===== src/rtl/shiftreg_scheduler_if.sv =====
// Shared serial shift-register bus bundle.
// Host request/ack side plus the chain-facing serial lines.
interface shiftreg_scheduler_if #(
  parameter int N_CHAINS = 2,
  parameter int WIDTH    = 8
);
  logic [N_CHAINS-1:0]       req;
  logic [N_CHAINS-1:0]       ack;
  logic                      busy;
  logic [N_CHAINS*WIDTH-1:0] data_out;
  logic [N_CHAINS*WIDTH-1:0] data_in;
  logic                      ser_out;
  logic                      ser_in;
  logic                      sclk;
  logic [N_CHAINS-1:0]       load;

  modport master (
    output req, data_out, ser_in,
    input  ack, busy, data_in, ser_out, sclk, load
  );

  modport slave (
    input  req, data_out, ser_in,
    output ack, busy, data_in, ser_out, sclk, load
  );
endinterface


===== src/rtl/shiftreg_scheduler.sv =====
// Round-robin scheduler sharing one 595/165-style serial bus
// among several chains, with optional periodic refresh.
module shiftreg_scheduler #(
  parameter int N_CHAINS      = 2,
  parameter int WIDTH         = 8,
  parameter int DIVIDER       = 100,
  parameter int REFRESH_TICKS = 1000
) (
  input logic             clk,
  input logic             rst_n,
  shiftreg_scheduler_if.slave bus
);
  localparam int TW = $clog2(DIVIDER + 1);
  localparam int IW = (N_CHAINS > 1) ? $clog2(N_CHAINS) : 1;

  typedef enum logic [2:0] {
    IDLE, SETUP, HIGH, LOW, LATCH, DONE
  } state_t;

  state_t                    state_q, state_d;
  logic [TW-1:0]             tcnt_q;
  logic [31:0]               rcnt_q, rcnt_d;
  logic [N_CHAINS-1:0]       pend_q, pend_d;
  logic [IW-1:0]             rr_q, rr_d;
  logic [IW-1:0]             gnt_q, gnt_d;
  logic [WIDTH-1:0]          snap_q, snap_d;
  logic [WIDTH-1:0]          shad_q, shad_d;
  logic [7:0]                bit_q, bit_d;
  logic                      so_q, so_d;
  logic                      sclk_q, sclk_d;
  logic [N_CHAINS-1:0]       load_q, load_d;
  logic [N_CHAINS-1:0]       ack_q, ack_d;
  logic                      busy_q, busy_d;
  logic [N_CHAINS*WIDTH-1:0] din_q, din_d;

  logic          tick;
  logic          rfire;
  logic          found;
  logic [IW-1:0] pick;

  assign tick = (tcnt_q == TW'(DIVIDER - 1));

  // first pending chain after the last grant, wrapping around
  always_comb begin
    pick  = '0;
    found = 1'b0;
    for (int j = 0; j < N_CHAINS; j++) begin
      for (int k = 0; k < N_CHAINS; k++) begin
        if (!found && pend_q[k] &&
            k == (int'(rr_q) + 1 + j) % N_CHAINS) begin
          pick  = IW'(k);
          found = 1'b1;
        end
      end
    end
  end

  always_comb begin
    state_d = state_q;
    rcnt_d  = rcnt_q;
    rfire   = 1'b0;
    pend_d  = pend_q;
    rr_d    = rr_q;
    gnt_d   = gnt_q;
    snap_d  = snap_q;
    shad_d  = shad_q;
    bit_d   = bit_q;
    so_d    = so_q;
    sclk_d  = sclk_q;
    load_d  = load_q;
    ack_d   = '0;
    busy_d  = busy_q;
    din_d   = din_q;

    if (REFRESH_TICKS != 0 && tick) begin
      if (rcnt_q == 32'd1) begin
        rfire  = 1'b1;
        rcnt_d = 32'(REFRESH_TICKS);
      end else begin
        rcnt_d = rcnt_q - 32'd1;
      end
    end

    if (tick) begin
      unique case (state_q)
        IDLE: begin
          if (found) begin
            gnt_d  = pick;
            rr_d   = pick;
            bit_d  = '0;
            busy_d = 1'b1;
            for (int k = 0; k < N_CHAINS; k++) begin
              if (IW'(k) == pick) begin
                snap_d    = bus.data_out[k*WIDTH +: WIDTH];
                pend_d[k] = 1'b0;
              end
            end
            state_d = SETUP;
          end
        end
        SETUP: begin
          so_d    = snap_q[WIDTH-1];
          state_d = HIGH;
        end
        HIGH: begin
          sclk_d  = 1'b1;
          shad_d  = (shad_q << 1) | WIDTH'(bus.ser_in);
          state_d = LOW;
        end
        LOW: begin
          sclk_d = 1'b0;
          snap_d = snap_q << 1;
          if (bit_q == 8'(WIDTH - 1)) begin
            state_d = LATCH;
          end else begin
            bit_d   = bit_q + 8'd1;
            state_d = SETUP;
          end
        end
        LATCH: begin
          for (int k = 0; k < N_CHAINS; k++) begin
            if (IW'(k) == gnt_q) load_d[k] = 1'b0;
          end
          state_d = DONE;
        end
        DONE: begin
          load_d = '1;
          so_d   = 1'b0;
          busy_d = 1'b0;
          for (int k = 0; k < N_CHAINS; k++) begin
            if (IW'(k) == gnt_q) begin
              din_d[k*WIDTH +: WIDTH] = shad_q;
              ack_d[k]                = 1'b1;
            end
          end
          state_d = IDLE;
        end
        default: state_d = IDLE;
      endcase
    end

    // a request arriving on the grant clk survives the clear
    pend_d = pend_d | bus.req | {N_CHAINS{rfire}};
  end

  always_ff @(posedge clk or negedge rst_n) begin
    if (!rst_n) begin
      state_q <= IDLE;
      tcnt_q  <= '0;
      rcnt_q  <= 32'(REFRESH_TICKS);
      pend_q  <= '0;
      rr_q    <= IW'(N_CHAINS - 1);
      gnt_q   <= '0;
      snap_q  <= '0;
      shad_q  <= '0;
      bit_q   <= '0;
      so_q    <= 1'b0;
      sclk_q  <= 1'b0;
      load_q  <= '1;
      ack_q   <= '0;
      busy_q  <= 1'b0;
      din_q   <= '0;
    end else begin
      state_q <= state_d;
      tcnt_q  <= tick ? '0 : tcnt_q + TW'(1);
      rcnt_q  <= rcnt_d;
      pend_q  <= pend_d;
      rr_q    <= rr_d;
      gnt_q   <= gnt_d;
      snap_q  <= snap_d;
      shad_q  <= shad_d;
      bit_q   <= bit_d;
      so_q    <= so_d;
      sclk_q  <= sclk_d;
      load_q  <= load_d;
      ack_q   <= ack_d;
      busy_q  <= busy_d;
      din_q   <= din_d;
    end
  end

  assign bus.ack     = ack_q;
  assign bus.busy    = busy_q;
  assign bus.data_in = din_q;
  assign bus.ser_out = so_q;
  assign bus.sclk    = sclk_q;
  assign bus.load    = load_q;
endmodule

===== src/flat_wrapper.sv =====
// flat-port wrapper written by rule: the top's interface ports become plain ports
module shiftreg_scheduler_flat 
#(
  parameter int N_CHAINS      = 2,
  parameter int WIDTH         = 8,
  parameter int DIVIDER       = 100,
  parameter int REFRESH_TICKS = 1000
)
  (clk, rst_n, bus_req, bus_data_out, bus_ser_in, bus_ack, bus_busy, bus_data_in, bus_ser_out, bus_sclk, bus_load);
  shiftreg_scheduler_if #(.N_CHAINS(N_CHAINS), .WIDTH(WIDTH)) bus_i ();
  input logic clk;
  input logic rst_n;
  input wire logic [$bits(bus_i.req)-1:0] bus_req;
  input wire logic [$bits(bus_i.data_out)-1:0] bus_data_out;
  input wire logic [$bits(bus_i.ser_in)-1:0] bus_ser_in;
  output wire logic [$bits(bus_i.ack)-1:0] bus_ack;
  output wire logic [$bits(bus_i.busy)-1:0] bus_busy;
  output wire logic [$bits(bus_i.data_in)-1:0] bus_data_in;
  output wire logic [$bits(bus_i.ser_out)-1:0] bus_ser_out;
  output wire logic [$bits(bus_i.sclk)-1:0] bus_sclk;
  output wire logic [$bits(bus_i.load)-1:0] bus_load;
  assign bus_i.req = bus_req;
  assign bus_i.data_out = bus_data_out;
  assign bus_i.ser_in = bus_ser_in;
  assign bus_ack = bus_i.ack;
  assign bus_busy = bus_i.busy;
  assign bus_data_in = bus_i.data_in;
  assign bus_ser_out = bus_i.ser_out;
  assign bus_sclk = bus_i.sclk;
  assign bus_load = bus_i.load;
  shiftreg_scheduler #(.N_CHAINS(N_CHAINS), .WIDTH(WIDTH), .DIVIDER(DIVIDER), .REFRESH_TICKS(REFRESH_TICKS)) u_core (.clk(clk), .rst_n(rst_n), .bus(bus_i));
endmodule

===== config.mk =====
export PLATFORM = ihp-sg13g2
export DESIGN_NAME = shiftreg_scheduler_flat
export DESIGN_NICKNAME = d
export VERILOG_FILES = /design/src/rtl/shiftreg_scheduler_if.sv /design/src/rtl/shiftreg_scheduler.sv /design/src/flat_wrapper.sv
export SDC_FILE = /design/constraint.sdc
export NUM_CORES = 1
export LEC_CHECK = 0
export ABC_AREA = 1
export BUFFER_PORTS_ARGS = -buffer_cell sg13g2_buf_2
export CAP_MARGIN = 20
export CORE_UTILIZATION = 60
export DETAILED_ROUTE_END_ITERATION = 7
export GPL_TIMING_DRIVEN = 0
export PLACE_DENSITY_LB_ADDON = 0.15
export REMOVE_ABC_BUFFERS = 1
export SLEW_MARGIN = 10
export SYNTH_ARGS = -nofsm -noshare
export SYNTH_HDL_FRONTEND = slang
export SYNTH_SLANG_ARGS = --single-unit

===== constraint.sdc =====
create_clock -name clk -period 3.36 [get_ports clk]
set_clock_uncertainty 0.15 [all_clocks]
set_input_delay 0.168 -clock clk [delete_from_list [all_inputs] [get_ports clk]]
set_output_delay 0.168 -clock clk [all_outputs]
set_load 0.005 [all_outputs]

Word level (Yosys, flattened, before mapping)
Index checks and enable logic that the tools add are counted.
{"block": "classes", "n_addsub": 5, "eq_ne": 14, "mux": 36, "bitwise": 6, "n_reduce_logical": 30}
{"cell": "logical NOT 32 bit", "n": 2}
{"cell": "adder 32 x 2 -> 32 bit, second input constant", "n": 1}
{"cell": "== test 32 x 1 -> 1 bit, second input constant", "n": 1}
{"cell": "two-way mux 32 bit", "n": 1}
{"cell": "two-way mux 8 bit", "n": 4}
{"cell": "one-hot mux 8 bit (2 select lines)", "n": 2}
{"cell": "subtractor 32 x 1 -> 32 bit, second input constant", "n": 1}
{"cell": "AND reduction 3 bit", "n": 7}
{"cell": "two-way mux 1 bit", "n": 16}
{"cell": "one-hot mux 3 bit (5 select lines)", "n": 1}
{"cell": "two-way mux 2 bit", "n": 5}
{"cell": "nonzero test 2 bit", "n": 5}
{"cell": "adder 8 x 1 -> 8 bit, second input constant", "n": 1}
{"cell": "== test 8 x 3 -> 1 bit, second input constant", "n": 1}
{"cell": "bitwise OR 8 x 1 -> 8 bit", "n": 1}
{"cell": "AND reduction 2 bit", "n": 4}
{"cell": "adder 7 x 1 -> 7 bit, second input constant", "n": 1}
{"cell": "== test 7 bit, second input constant", "n": 1}
{"cell": "logical AND 1 bit", "n": 7}
{"cell": "two-way mux 7 bit", "n": 1}
{"cell": "== test 3 x 2 -> 1 bit, second input constant", "n": 2}
{"cell": "== test 3 bit, second input constant", "n": 2}
{"cell": "two-way mux 3 bit", "n": 2}
{"cell": "one-hot mux 1 bit (2 select lines)", "n": 3}
{"cell": "other kinds (13)", "n": 19}
{"block": "word_totals", "ff_bits": 93, "elab_cells": 108}

Logic depth before layout (Yosys ltp)
Gate-level depths: netlist of run 1.
{"block": "logic_depth", "word_depth": 23, "mapped_depth": 12, "ltp_nobuf": 12}

Worst setup path after synthesis of run 1
No wires, ideal clock.
{"block": "synth_path", "path_kind": "reg-to-reg", "start": "register u_core.tcnt_q[0]", "end": "register u_core.rcnt_q[22]", "setup_ps": 122, "arrival_time_ps": 1072, "setup_slack_ps": 2016, "stages_incl_launch_ff": 12, "path_buffers": 1, "period_less_slack_ps": 1344, "path_cell_list": "dfrbpq_1 > nand2_2 > inv_1 > nand2_1 > nor2_2 > buf_4 > nand2_2 > nor2_2 > nand3_1 > nor2_1 > nand3_1 > xnor2_1"}
{"block": "synth_via", "elab_chain_cells": 1}
{"item": "start: declaration", "line": "shiftreg_scheduler.sv:21", "rtl": "logic [TW-1:0] tcnt_q;"}
{"item": "start signal: assignment", "line": "shiftreg_scheduler.sv:165", "rtl": "tcnt_q <= tick ? '0 : tcnt_q + TW'(1);"}
{"item": "== test 7 bit", "line": "shiftreg_scheduler.sv:41", "rtl": "assign tick = (tcnt_q == TW'(DIVIDER - 1));"}
{"item": "end signal: assignment", "line": "shiftreg_scheduler.sv:150", "rtl": "rcnt_q <= 32'(REFRESH_TICKS);"}
{"item": "end signal: assignment", "line": "shiftreg_scheduler.sv:166", "rtl": "rcnt_q <= rcnt_d;"}
{"item": "end: declaration", "line": "shiftreg_scheduler.sv:22", "rtl": "logic [31:0] rcnt_q, rcnt_d;"}
Every way passes these cells.
A chain may end at the register's enable or synchronous reset.

Worst setup path in the final report of run 1
{"block": "layout_path", "start": "register u_core.tcnt_q[1]", "end": "register u_core.din_q[5], in the netlist u_core.bus.data_in[5]"}
{"block": "layout_via", "elab_chain_cells": 2}
{"item": "== test 7 bit", "line": "shiftreg_scheduler.sv:41"}
{"item": "AND reduction 3 bit (no line)"}
{"item": "end signal: assignment", "line": "shiftreg_scheduler.sv:178", "rtl": "din_q <= din_d;"}
{"item": "end: declaration", "line": "shiftreg_scheduler.sv:34", "rtl": "logic [N_CHAINS*WIDTH-1:0] din_q, din_d;"}
Every way passes these cells.

==> results of run 1 <==
-- metrics by stage --
step           utilization, %  power, mW
4_1_cts                 71.68      2.148
2_1_floorplan               -      1.496
3_5_place_dp            67.08      1.522
3_3_place_gp            65.09      1.518
6_report                71.68      2.139
5_1_grt                 71.68      2.190
-- per-layer routing --
layer,GRT usage [%],share of wire (%),routed length (um)
Metal4,0.06254,2.8,338
Metal3,12.67,45,5506
Metal5,0,0,0
Metal2,20.18,52,6394
-- cell families after synthesis --
logic type / Yosys count
AND/OR/NAND/NOR: 208
flip-flops: 93
buffers and inverters: 75
AO/OA/AOI/OAI: 82
XOR/XNOR: 19
-- power by group --
group          internal, mW  switching, mW  total [mW]
Combinational        0.0190         0.0212      0.0403
Sequential             1.47      0.0000668        1.47
Clock                 0.362          0.264       0.626
-- cells in the final DEF, fill, tap and decap left out, drive strengths merged --
| cell type | n |
|---|---|
| dlygate4sd3 | 10 |
| nand3 | 16 |
| xnor2 | 15 |
| a21o | 3 |
| nand2b | 10 |
| nand3b | 4 |
| inv | 70 |
| xor2 | 4 |
| nor3 | 21 |
| o21ai | 42 |
| nor2 | 75 |
| nor4 | 4 |
| dfrbpq | 93 |
| nand2 | 66 |
| nand4 | 6 |
| buf | 94 |
| and2 | 1 |
| a21oi | 37 |
| nor2b | 5 |
-- state kept, by name, indices dropped and copies added (netlist names) --
| signal | cells |
|---|---|
| u_core.gnt_q | 1 |
| u_core.state_q | 3 |
| u_core.bus.sclk | 1 |
| u_core.tcnt_q | 7 |
| u_core.shad_q | 8 |
| u_core.snap_q | 8 |
| u_core.rr_q | 1 |
| u_core.bus.load | 2 |
| u_core.bus.data_in | 16 |
| u_core.bit_q | 8 |
| u_core.bus.ser_out | 1 |
| u_core.pend_q | 2 |
| u_core.bus.busy | 1 |
| u_core.bus.ack | 2 |
| u_core.rcnt_q | 32 |
-- what timing repair did --
action,CTS,global route
hold buffers,10,0
hold endpoints to repair,9,0
endpoints found under the setup margin,0,0
-- worst paths after layout --
path | to | slack (ns) | cells past startpoint
hold / removal | u_core.bus.data_in[8]$_DFFE_PN0P_ | 0.02 | 2
setup / recovery | u_core.bus.data_in[5]$_DFFE_PN0P_ | 1.27 | 14
hold reg to reg | u_core.tcnt_q[0]$_DFF_PN0_ | 0.13 | 1
min in group clk | u_core.snap_q[3]$_DFFE_PN0P_ | 0.02 | 5
setup reg to reg | u_core.bus.data_in[5]$_DFFE_PN0P_ | 1.27 | 14
max in group asynchronous | u_core.bit_q[4]$_DFFE_PN0P_ | 2.46 | 4
-- cell type report --
type | instances | area share, %
clock inverter | 3 | 0.1834
sequential | 93 | 51.18
clock buffer | 17 | 4.403
multi-input combinational | 309 | 31.04
inverter | 67 | 4.199
timing repair buffer | 87 | 8.989
-- worst max-delay path: cells and delay by family, from the launching register on --
kind,cells,cell delay (ns)
flip-flops,1,0.20
buffers and inverters,7,1.00
AND/OR/NAND/NOR,6,0.49
AO/OA/AOI/OAI,1,0.09
==> results.toml, run 1 <==
[run]
maxCapViolCount = 0

[synthesis]
yosysMostFrequentCell = "dfrbpq_1"
ys_types = 26
synth_common_cells = "93 x dfrbpq_1, 68 x nor2_1, 64 x inv_1, 61 x nand2_1, 42 x o21ai_1"
synth_compound_area_share_pct = 9.713
yosys.area.top_type_share_pct = 58.63
synth_xor_area_share_pct = 3.549
ys_warn_count = 1
syn_area_per_cell_um2 = 16.29
synth_top_cell_by_area = "dfrbpq_1"
synth_comb_area_leader = "simple AND/OR/NAND/NOR gates"
synth_ff_type = "dfrbpq_1"
synth_area_leaders = "dfrbpq_1 59%, nor2_1 6.4%, nand2_1 5.7%"
synth.area.mux_share_pct = 0
synthSimpleGateAreaFrac_pct = 22.30
synth.cell_area_um2 = 7771
ys_seq_area_share_pct = 58.63
netlist_instances = 477
synth_seq_cells = 93

[finish]
fin_cells = 576
diodes = 0
fillCellCount = 568
nets = 596
drive_gt1_share_pct = 13.72
area_delta_synth_final_pct = 14.55
multi_input_comb_area_um2 = 2763
final_cell_area_um2 = 8901
seq_area_um2 = 4556

[timing]
post-route-period-util_pct = 62.17
fin_setup_tns_ns = 0
drv_slew = 0
worst_slack_ns = 1.271
layout_min_cycle_time_ns = 2.089
tightest_slew_ns = 0.2444
setup_viol = 0
whs_ns = 0.01759
hold_violations = 0
rsz0062_at_grt = "no"
fmax_ghz = 0.4787
drv_fanout = 1
max_slew_margin_pct = 90.25

[global_routing]
grt_pass1_wl_mm = 20.38
grtUsageTotal_pct = 8.014
grt_max_degree = 17
grt_overflow_total = 0
antenna_found_initial = 0
grt_pass1_vias = 3412

[clock_network]
ctsHtreeMaxLevel = 4
clk_latency_ns = 0.34
cts_setup_buffers = 0
cts.path.max_buffers = 2
cts_resized = 0
cts_tree = "done"
numCtsBuffers = 17
clockRootBuffer = "buf_4"
cts.sinks = 93
clkTransAtPathRegs_ns = 0.04

[die]
die_area_um2 = 22140
row_count = 29
die_w_um = 148.8
die_h_um = 148.8
ios = 44
taps = 0
coreArea_um2 = 12420
initial_utilization_pct = 62.58

[critical_path]
path_class = "reg -> reg"
cp_cell_sequence = "nand2_2, inv_1, nand2_1, nor2_2, buf_1, inv_1, buf_1, nor2_1, inv_1, nor2_2, buf_1, buf_1, nor2_1, a21oi_1"
required_ns = 3.41
end_kind = "flip-flop"
crit_path_start = "u_core.tcnt_q[1]$_DFF_PN0_"
r2r_start = "u_core.tcnt_q[1]$_DFF_PN0_"
crit_top_cell = "buf_1"
slowest_delay_ns = 0.20
worstPathMaxFanout = 8
arrival_ns = 2.14
cpMaxStageDelayCell = "dfrbpq_1"
start_kind = "flip-flop"

[detailed_routing]
drc = 0
via_count = 3444
drt-pass1-iter-count = 4
drtAntennaViolNets = 0
wl_mm = 12.24
wire_per_inst_um = 21.25
drtIter0Drc = 156
viasPerCell = 5.979

[worst_hold_path]
worstHoldPathType = "in -> async"

[placement]
placed_cells = 546
portBuffers = 43
gp_congestion = 0.5103
dp_hpwl_mm = 9.227
placed_area_um2 = 8330
dp_slack_ns = 1.284

[run_status]
status = "finished, violations left"
violations = "max-fanout violations"

[power_and_ir_drop]
ir_drop_v = 0.002518
cellLeakagePower_nw = 270.0
cellPowerDensity_nw_per_um2 = 240.4
(Power assumes the default switching activity.)
==> run 2, diff against run 1 <==
--- a/config.mk
+++ b/config.mk
@@ -8,7 +8,7 @@
 export ABC_AREA = 1
 export BUFFER_PORTS_ARGS = -buffer_cell sg13g2_buf_2
 export CAP_MARGIN = 20
-export CORE_UTILIZATION = 60
+export CORE_UTILIZATION = 53
 export DETAILED_ROUTE_END_ITERATION = 7
 export GPL_TIMING_DRIVEN = 0
 export PLACE_DENSITY_LB_ADDON = 0.15
==> constraint.sdc (replaced) <==
create_clock -name clk -period 1.7 [get_ports clk]
set_clock_uncertainty 0.15 [all_clocks]
set_input_delay 0.085 -clock clk [delete_from_list [all_inputs] [get_ports clk]]
set_output_delay 0.085 -clock clk [all_outputs]
set_load 0.005 [all_outputs]
==> run 2 against run 1 <==
The run still ends with max-fanout violations unresolved. Final area is 3.3% higher. Register-to-register slack got worse by 1.1 ns. Clock power up 96%. Worst hold slack improved by 0.012 ns. Worst setup slack worse by 1.1 ns. Sequential share of layout area is 1.6 points lower.
==> results.toml, run 2 (synthesis results as in run 1) <==
[die]
ios = 44
initial_utilization_pct = 55.04
die_area_um2 = 24360
taps = 0
coreArea_um2 = 14120
die_w_um = 156.1
row_count = 31
die_h_um = 156.1

[critical_path]
worstPathMaxFanout = 8
arrival_ns = 1.63
end_kind = "flip-flop"
path_class = "reg -> reg"
crit_path_start = "u_core.tcnt_q[1]$_DFF_PN0_"
r2r_start = "u_core.tcnt_q[1]$_DFF_PN0_"
start_kind = "flip-flop"
required_ns = 1.75

[power_and_ir_drop]
power.total_mw = 4.238
ir_drop_v = 0.01362
cellPowerDensity_nw_per_um2 = 460.8
cellLeakagePower_nw = 361.0

[timing]
max_slew_margin_pct = 90.71
layout_min_cycle_time_ns = 1.571
tightest_slew_ns = 0.2330
drv_fanout = 1
setup_viol = 0
hold_violations = 0
fin_setup_tns_ns = 0
fmax_ghz = 0.6365
drv_slew = 0
post-route-period-util_pct = 92.42

[placement]
dp_hpwl_mm = 9.480
placed_cells = 543
placed_area_um2 = 8308
gp_congestion = 0.5376
portBuffers = 43

[clock_network]
clockRootBuffer = "buf_4"
ctsHtreeMaxLevel = 4
clk_latency_ns = 0.33
cts.sinks = 93
clkTransAtPathRegs_ns = 0.04
numCtsBuffers = 17
cts_tree = "done"
cts.path.max_buffers = 2

[detailed_routing]
wl_mm = 12.65
via_count = 3414
drtIter0Drc = 153
viasPerCell = 5.796
wire_per_inst_um = 21.47
drtAntennaViolNets = 0
drc = 0
drt-pass1-iter-count = 4

[run_status]
violations = "max-fanout violations"
status = "finished, violations left"

[finish]
final_common_cell = "dfrbpq_1"
nets = 609
drive_gt1_share_pct = 16.81
area_delta_synth_final_pct = 18.35
fin_cells = 589
final_cell_mix = "92 x dfrbpq_1, 66 x nor2_1, 65 x inv_1, 60 x nand2_1, 49 x buf_2"
final_cell_area_um2 = 9197
largest_reg_flops = 32
diodes = 0
regMostFlops = "u_core.rcnt_q"

[run]
maxCapViolCount = 0

[global_routing]
grt_max_degree = 17
grt_pass1_vias = 3529
grt_pass1_wl_mm = 20.92
grtUsageTotal_pct = 7.438
antenna_found_initial = 0
grt_overflow_total = 0

[worst_hold_path]
worstHoldPathType = "in -> async"
run 2: cell types whose count changed in the layout (fill, tap and decap cells not counted), sizes merged:
cell         before  now
dlygate4sd3      10   19
buf              94   98
run 2: what timing repair did:
| action | CTS | global route |
|---|---|---|
| setup buffers | 1 | 6 |
| endpoints found under the hold margin | 11 | 0 |
| pin swaps | 2 | 6 |
| gates cloned | 0 | 0 |
| hold buffers | 19 | 0 |
| setup endpoints to repair | 46 | 37 |
| gates resized for setup | 13 | 16 |
run 2: layout make-up:
cell class	count	area (um^2)
Fill cell	707	4921
Clock inverter	3	16.33
Inverter	67	377.4
Multi-Input combinational cell	309	2780
Timing Repair Buffer	100	1074
Clock buffer	17	391.9
Sequential cell	93	4558
run 2: per-stage QoR:
stage / utilization, % / hold slack (ns) / setup slack [ns]
floorplan: - / 0.03201 / 0.09287
global placement: 57.25 / 0.1142 / -0.2562
detailed placement: 58.85 / 0.1205 / -0.5031
CTS: 64.32 / 0.04381 / 0.005686
global route: 65.15 / 0.05146 / -0.06537
finish: 65.15 / 0.02939 / 0.1289
run 2: routing by layer:
metal	track usage, %	share of wire [%]	routed length (um)	vias up
Metal5	0	0	0	-
Metal4	0.05639	1.6	202	0
Metal3	11.71	44	5543	43
Metal2	18.78	55	6900	1530
Metal1	-	-	-	1841
run 2: final timing paths:
check                                                endpoint  slack [ns]  cells past startpoint
max                         u_core.bus.data_in[6]$_DFFE_PN0P_        0.13                     14
min                              u_core.rcnt_q[8]$_DFFE_PN1P_        0.03                      2
max reg2reg                 u_core.bus.data_in[6]$_DFFE_PN0P_        0.13                     14
min reg2reg                        u_core.tcnt_q[0]$_DFF_PN0_        0.11                      1
max in group asynchronous  u_core.bus.data_in[15]$_DFFE_PN0P_        0.87                      4
min in group clk                   u_core.tcnt_q[0]$_DFF_PN0_        0.11                      1
run 2: power breakdown:
part,switching [mW],internal [mW]
registers,0.000141,2.91
clock network,0.519,0.714
logic,0.0429,0.0479
total,0.562,3.68
run 2: critical path, stage by stage (launching register included):
cell	delay, ns
dfrbpq_1	0.20
nand2_2	0.07
inv_1	0.05
nand2_1	0.06
nor2_2	0.08
buf_8	0.10
inv_2	0.06
buf_4	0.11
nor2_2	0.09
inv_2	0.06
nor2_2	0.08
buf_8	0.10
buf_2	0.11
nor2_1	0.05
a21oi_1	0.07
==> run 3, diff against run 2 <==
--- a/config.mk
+++ b/config.mk
@@ -8,7 +8,9 @@
 export ABC_AREA = 1
 export BUFFER_PORTS_ARGS = -buffer_cell sg13g2_buf_2
 export CAP_MARGIN = 20
-export CORE_UTILIZATION = 53
+export CORE_MARGIN = 20
+export CORE_UTILIZATION = 54
+export CTS_BUF_LIST = sg13g2_buf_2
 export DETAILED_ROUTE_END_ITERATION = 7
 export GPL_TIMING_DRIVEN = 0
 export PLACE_DENSITY_LB_ADDON = 0.15
==> run 3 against run 2 <==
Utilization is 1.3 points lower. Final area is 2.8% lower. Power is 15% lower. Sequential power hardly changed. Non-clock buffer count is 1 lower. Largest power group unchanged. Combinational power is 1% higher. The run still ends with max-fanout violations unresolved. Largest cell class unchanged.
==> results.toml, run 3 (synthesis results as in run 1) <==
[critical_path]
cpMaxStageDelayCell = "dlygate4sd3_1"
required_ns = 1.77
worst-r2r-cell-count = 11
end_kind = "flip-flop"
worstPathMaxFanout = 8
start_kind = "flip-flop"
path_class = "reg -> reg"
slowest_delay_ns = 0.38
cp_cell_sequence = "inv_1, nor2_1, nor2_1, buf_1, buf_2, nand2b_1, o21ai_1, dlygate4sd3_1, nand2_1, o21ai_1, a21oi_1"
arrival_ns = 1.63

[finish]
fin_cells = 588
multi_input_comb_area_um2 = 2774
diodes = 0
fillCellCount = 701
largest_reg_flops = 32
nets = 608
final_common_cell = "dfrbpq_1"
regMostFlops = "u_core.rcnt_q"
drive_gt1_share_pct = 16.67
area_delta_synth_final_pct = 15.01
final_cell_mix = "90 x dfrbpq_1, 66 x nor2_1, 65 x inv_1, 64 x buf_2, 60 x nand2_1"
seq_area_um2 = 4561

[power_and_ir_drop]
cellLeakagePower_nw = 363.8
clkPwrFrac_pct = 17.6
power_switching_mw = 0.4801
p_comb_share_pct = 2.5
p_int_mw = 3.134
cellPowerDensity_nw_per_um2 = 404.5
seqPwrFrac_pct = 79.8
power.total_mw = 3.615
p_sw_share_pct = 13.28
ir_drop_v = 0.004542

[timing]
post-route-period-util_pct = 92.23
worst_slack_ns = 0.1321
drv_fanout = 1
tightest_slew_ns = 0.2529
setup_viol = 0
whs_ns = 0.08289
fmax_ghz = 0.6378
fin_setup_tns_ns = 0
drv_slew = 0
hold_violations = 0
max_slew_margin_pct = 89.91
layout_min_cycle_time_ns = 1.568
rsz0062_at_grt = "yes"

[detailed_routing]
drtAntennaViolNets = 0
wire_per_inst_um = 21.29
wl_metal4_um = 204
viasPerCell = 5.782
drt-pass1-iter-count = 4
via_count = 3400
wl_metal2_mm = 6.720
drc = 0
drtIter0Drc = 148
wl_mm = 12.52
top_layer_used = "Metal4"
wl_metal3_mm = 5.592

[placement]
dp_hpwl_mm = 9.308
portBuffers = 43
gp_congestion = 0.5095
placed_cells = 546
dp_slack_ns = -0.5125

[clock_network]
cts_tree = "done"
clk_latency_ns = 0.33
cts.path.max_buffers = 2
ctsHtreeMaxLevel = 4
clockRootBuffer = "buf_2"
clkTransAtPathRegs_ns = 0.07
cts.sinks = 93
numCtsBuffers = 17

[die]
taps = 0
die_area_um2 = 25590
row_count = 31
ios = 44
die_w_um = 160.0
coreArea_um2 = 14010
initial_utilization_pct = 55.49
die_h_um = 160.0

[global_routing]
grt_pass1_wl_mm = 21.20
grt_overflow_total = 0
antenna_found_initial = 0
grt_pass1_vias = 3583
grt_max_degree = 17
grtUsageTotal_pct = 7.067

[run_status]
violations = "max-fanout violations"
status = "finished, violations left"

[run]
maxCapViolCount = 0

[worst_hold_path]
worstHoldPathType = "in -> async"
==> run 3: cell count changes in the layout (fill, tap and decap cells not counted), sizes merged <==
cell  change
buf       -1
==> run 3: power groups by stage <==
stage	registers, mW	clock network (mW)	logic [mW]
6_report	2.89	0.638	0.0919
5_1_grt	2.87	0.743	0.100
4_1_cts	2.88	0.668	0.0917
3_5_place_dp	2.94	0	0.0656
3_3_place_gp	2.95	0	0.0547
2_1_floorplan	2.95	0	0.0120
==> run 3: routing by layer <==
layer | global-route usage (%) | vias to the layer above
Metal5 | 0 | -
Metal4 | 0.01765 | 0
Metal3 | 10.90 | 31
Metal2 | 18.21 | 1544
Metal1 | - | 1825
==> run 3: timing repair <==
action | in CTS | in global routing
resized for setup | 13 | 14
setup buffers | 0 | 4
pin swaps | 1 | 4
hold buffers | 19 | 0
endpoints found under the setup margin | 47 | 37
endpoints found under the hold margin | 11 | 0
==> run 3: final cells by class <==
type	instances	area share [%]
clock inverter	3	0.1827
multi-input combinational	309	31.04
sequential	93	51.04
clock buffer	17	1.726
timing repair buffer	99	11.79
inverter	67	4.222
==> run 3: path summary, 6_finish.rpt <==
| kind | startpoint | to | slack [ns] |
|---|---|---|---|
| max | u_core.pend_q[0]$_DFF_PN0_ | u_core.snap_q[2]$_DFFE_PN0P_ | 0.13 |
| min | rst_n | u_core.bus.data_in[5]$_DFFE_PN0P_ | 0.08 |
| max reg2reg | u_core.pend_q[0]$_DFF_PN0_ | u_core.snap_q[2]$_DFFE_PN0P_ | 0.13 |
| min reg2reg | u_core.tcnt_q[0]$_DFF_PN0_ | u_core.tcnt_q[0]$_DFF_PN0_ | 0.12 |
| max in group asynchronous | rst_n | u_core.shad_q[3]$_DFFE_PN0P_ | 0.76 |
| min in group clk | u_core.tcnt_q[0]$_DFF_PN0_ | u_core.tcnt_q[0]$_DFF_PN0_ | 0.12 |
==> run 3: critical path: cells and delay by family (launching register included) <==
| kind | cells | cell delay [ns] |
|---|---|---|
| and+or+nand+nor | 4 | 0.21 |
| AOI/OAI and AO/OA | 3 | 0.16 |
| buffers and inverters | 4 | 0.74 |
| DFF | 1 | 0.20 |
==> run 3: per-stage QoR <==
stage,area [um^2],util [%]
after detailed placement,8330,59.48
after floorplan,7693,-
after global placement,8083,57.71
after global routing,8938,63.82
final,8938,63.82
after CTS,8854,63.22
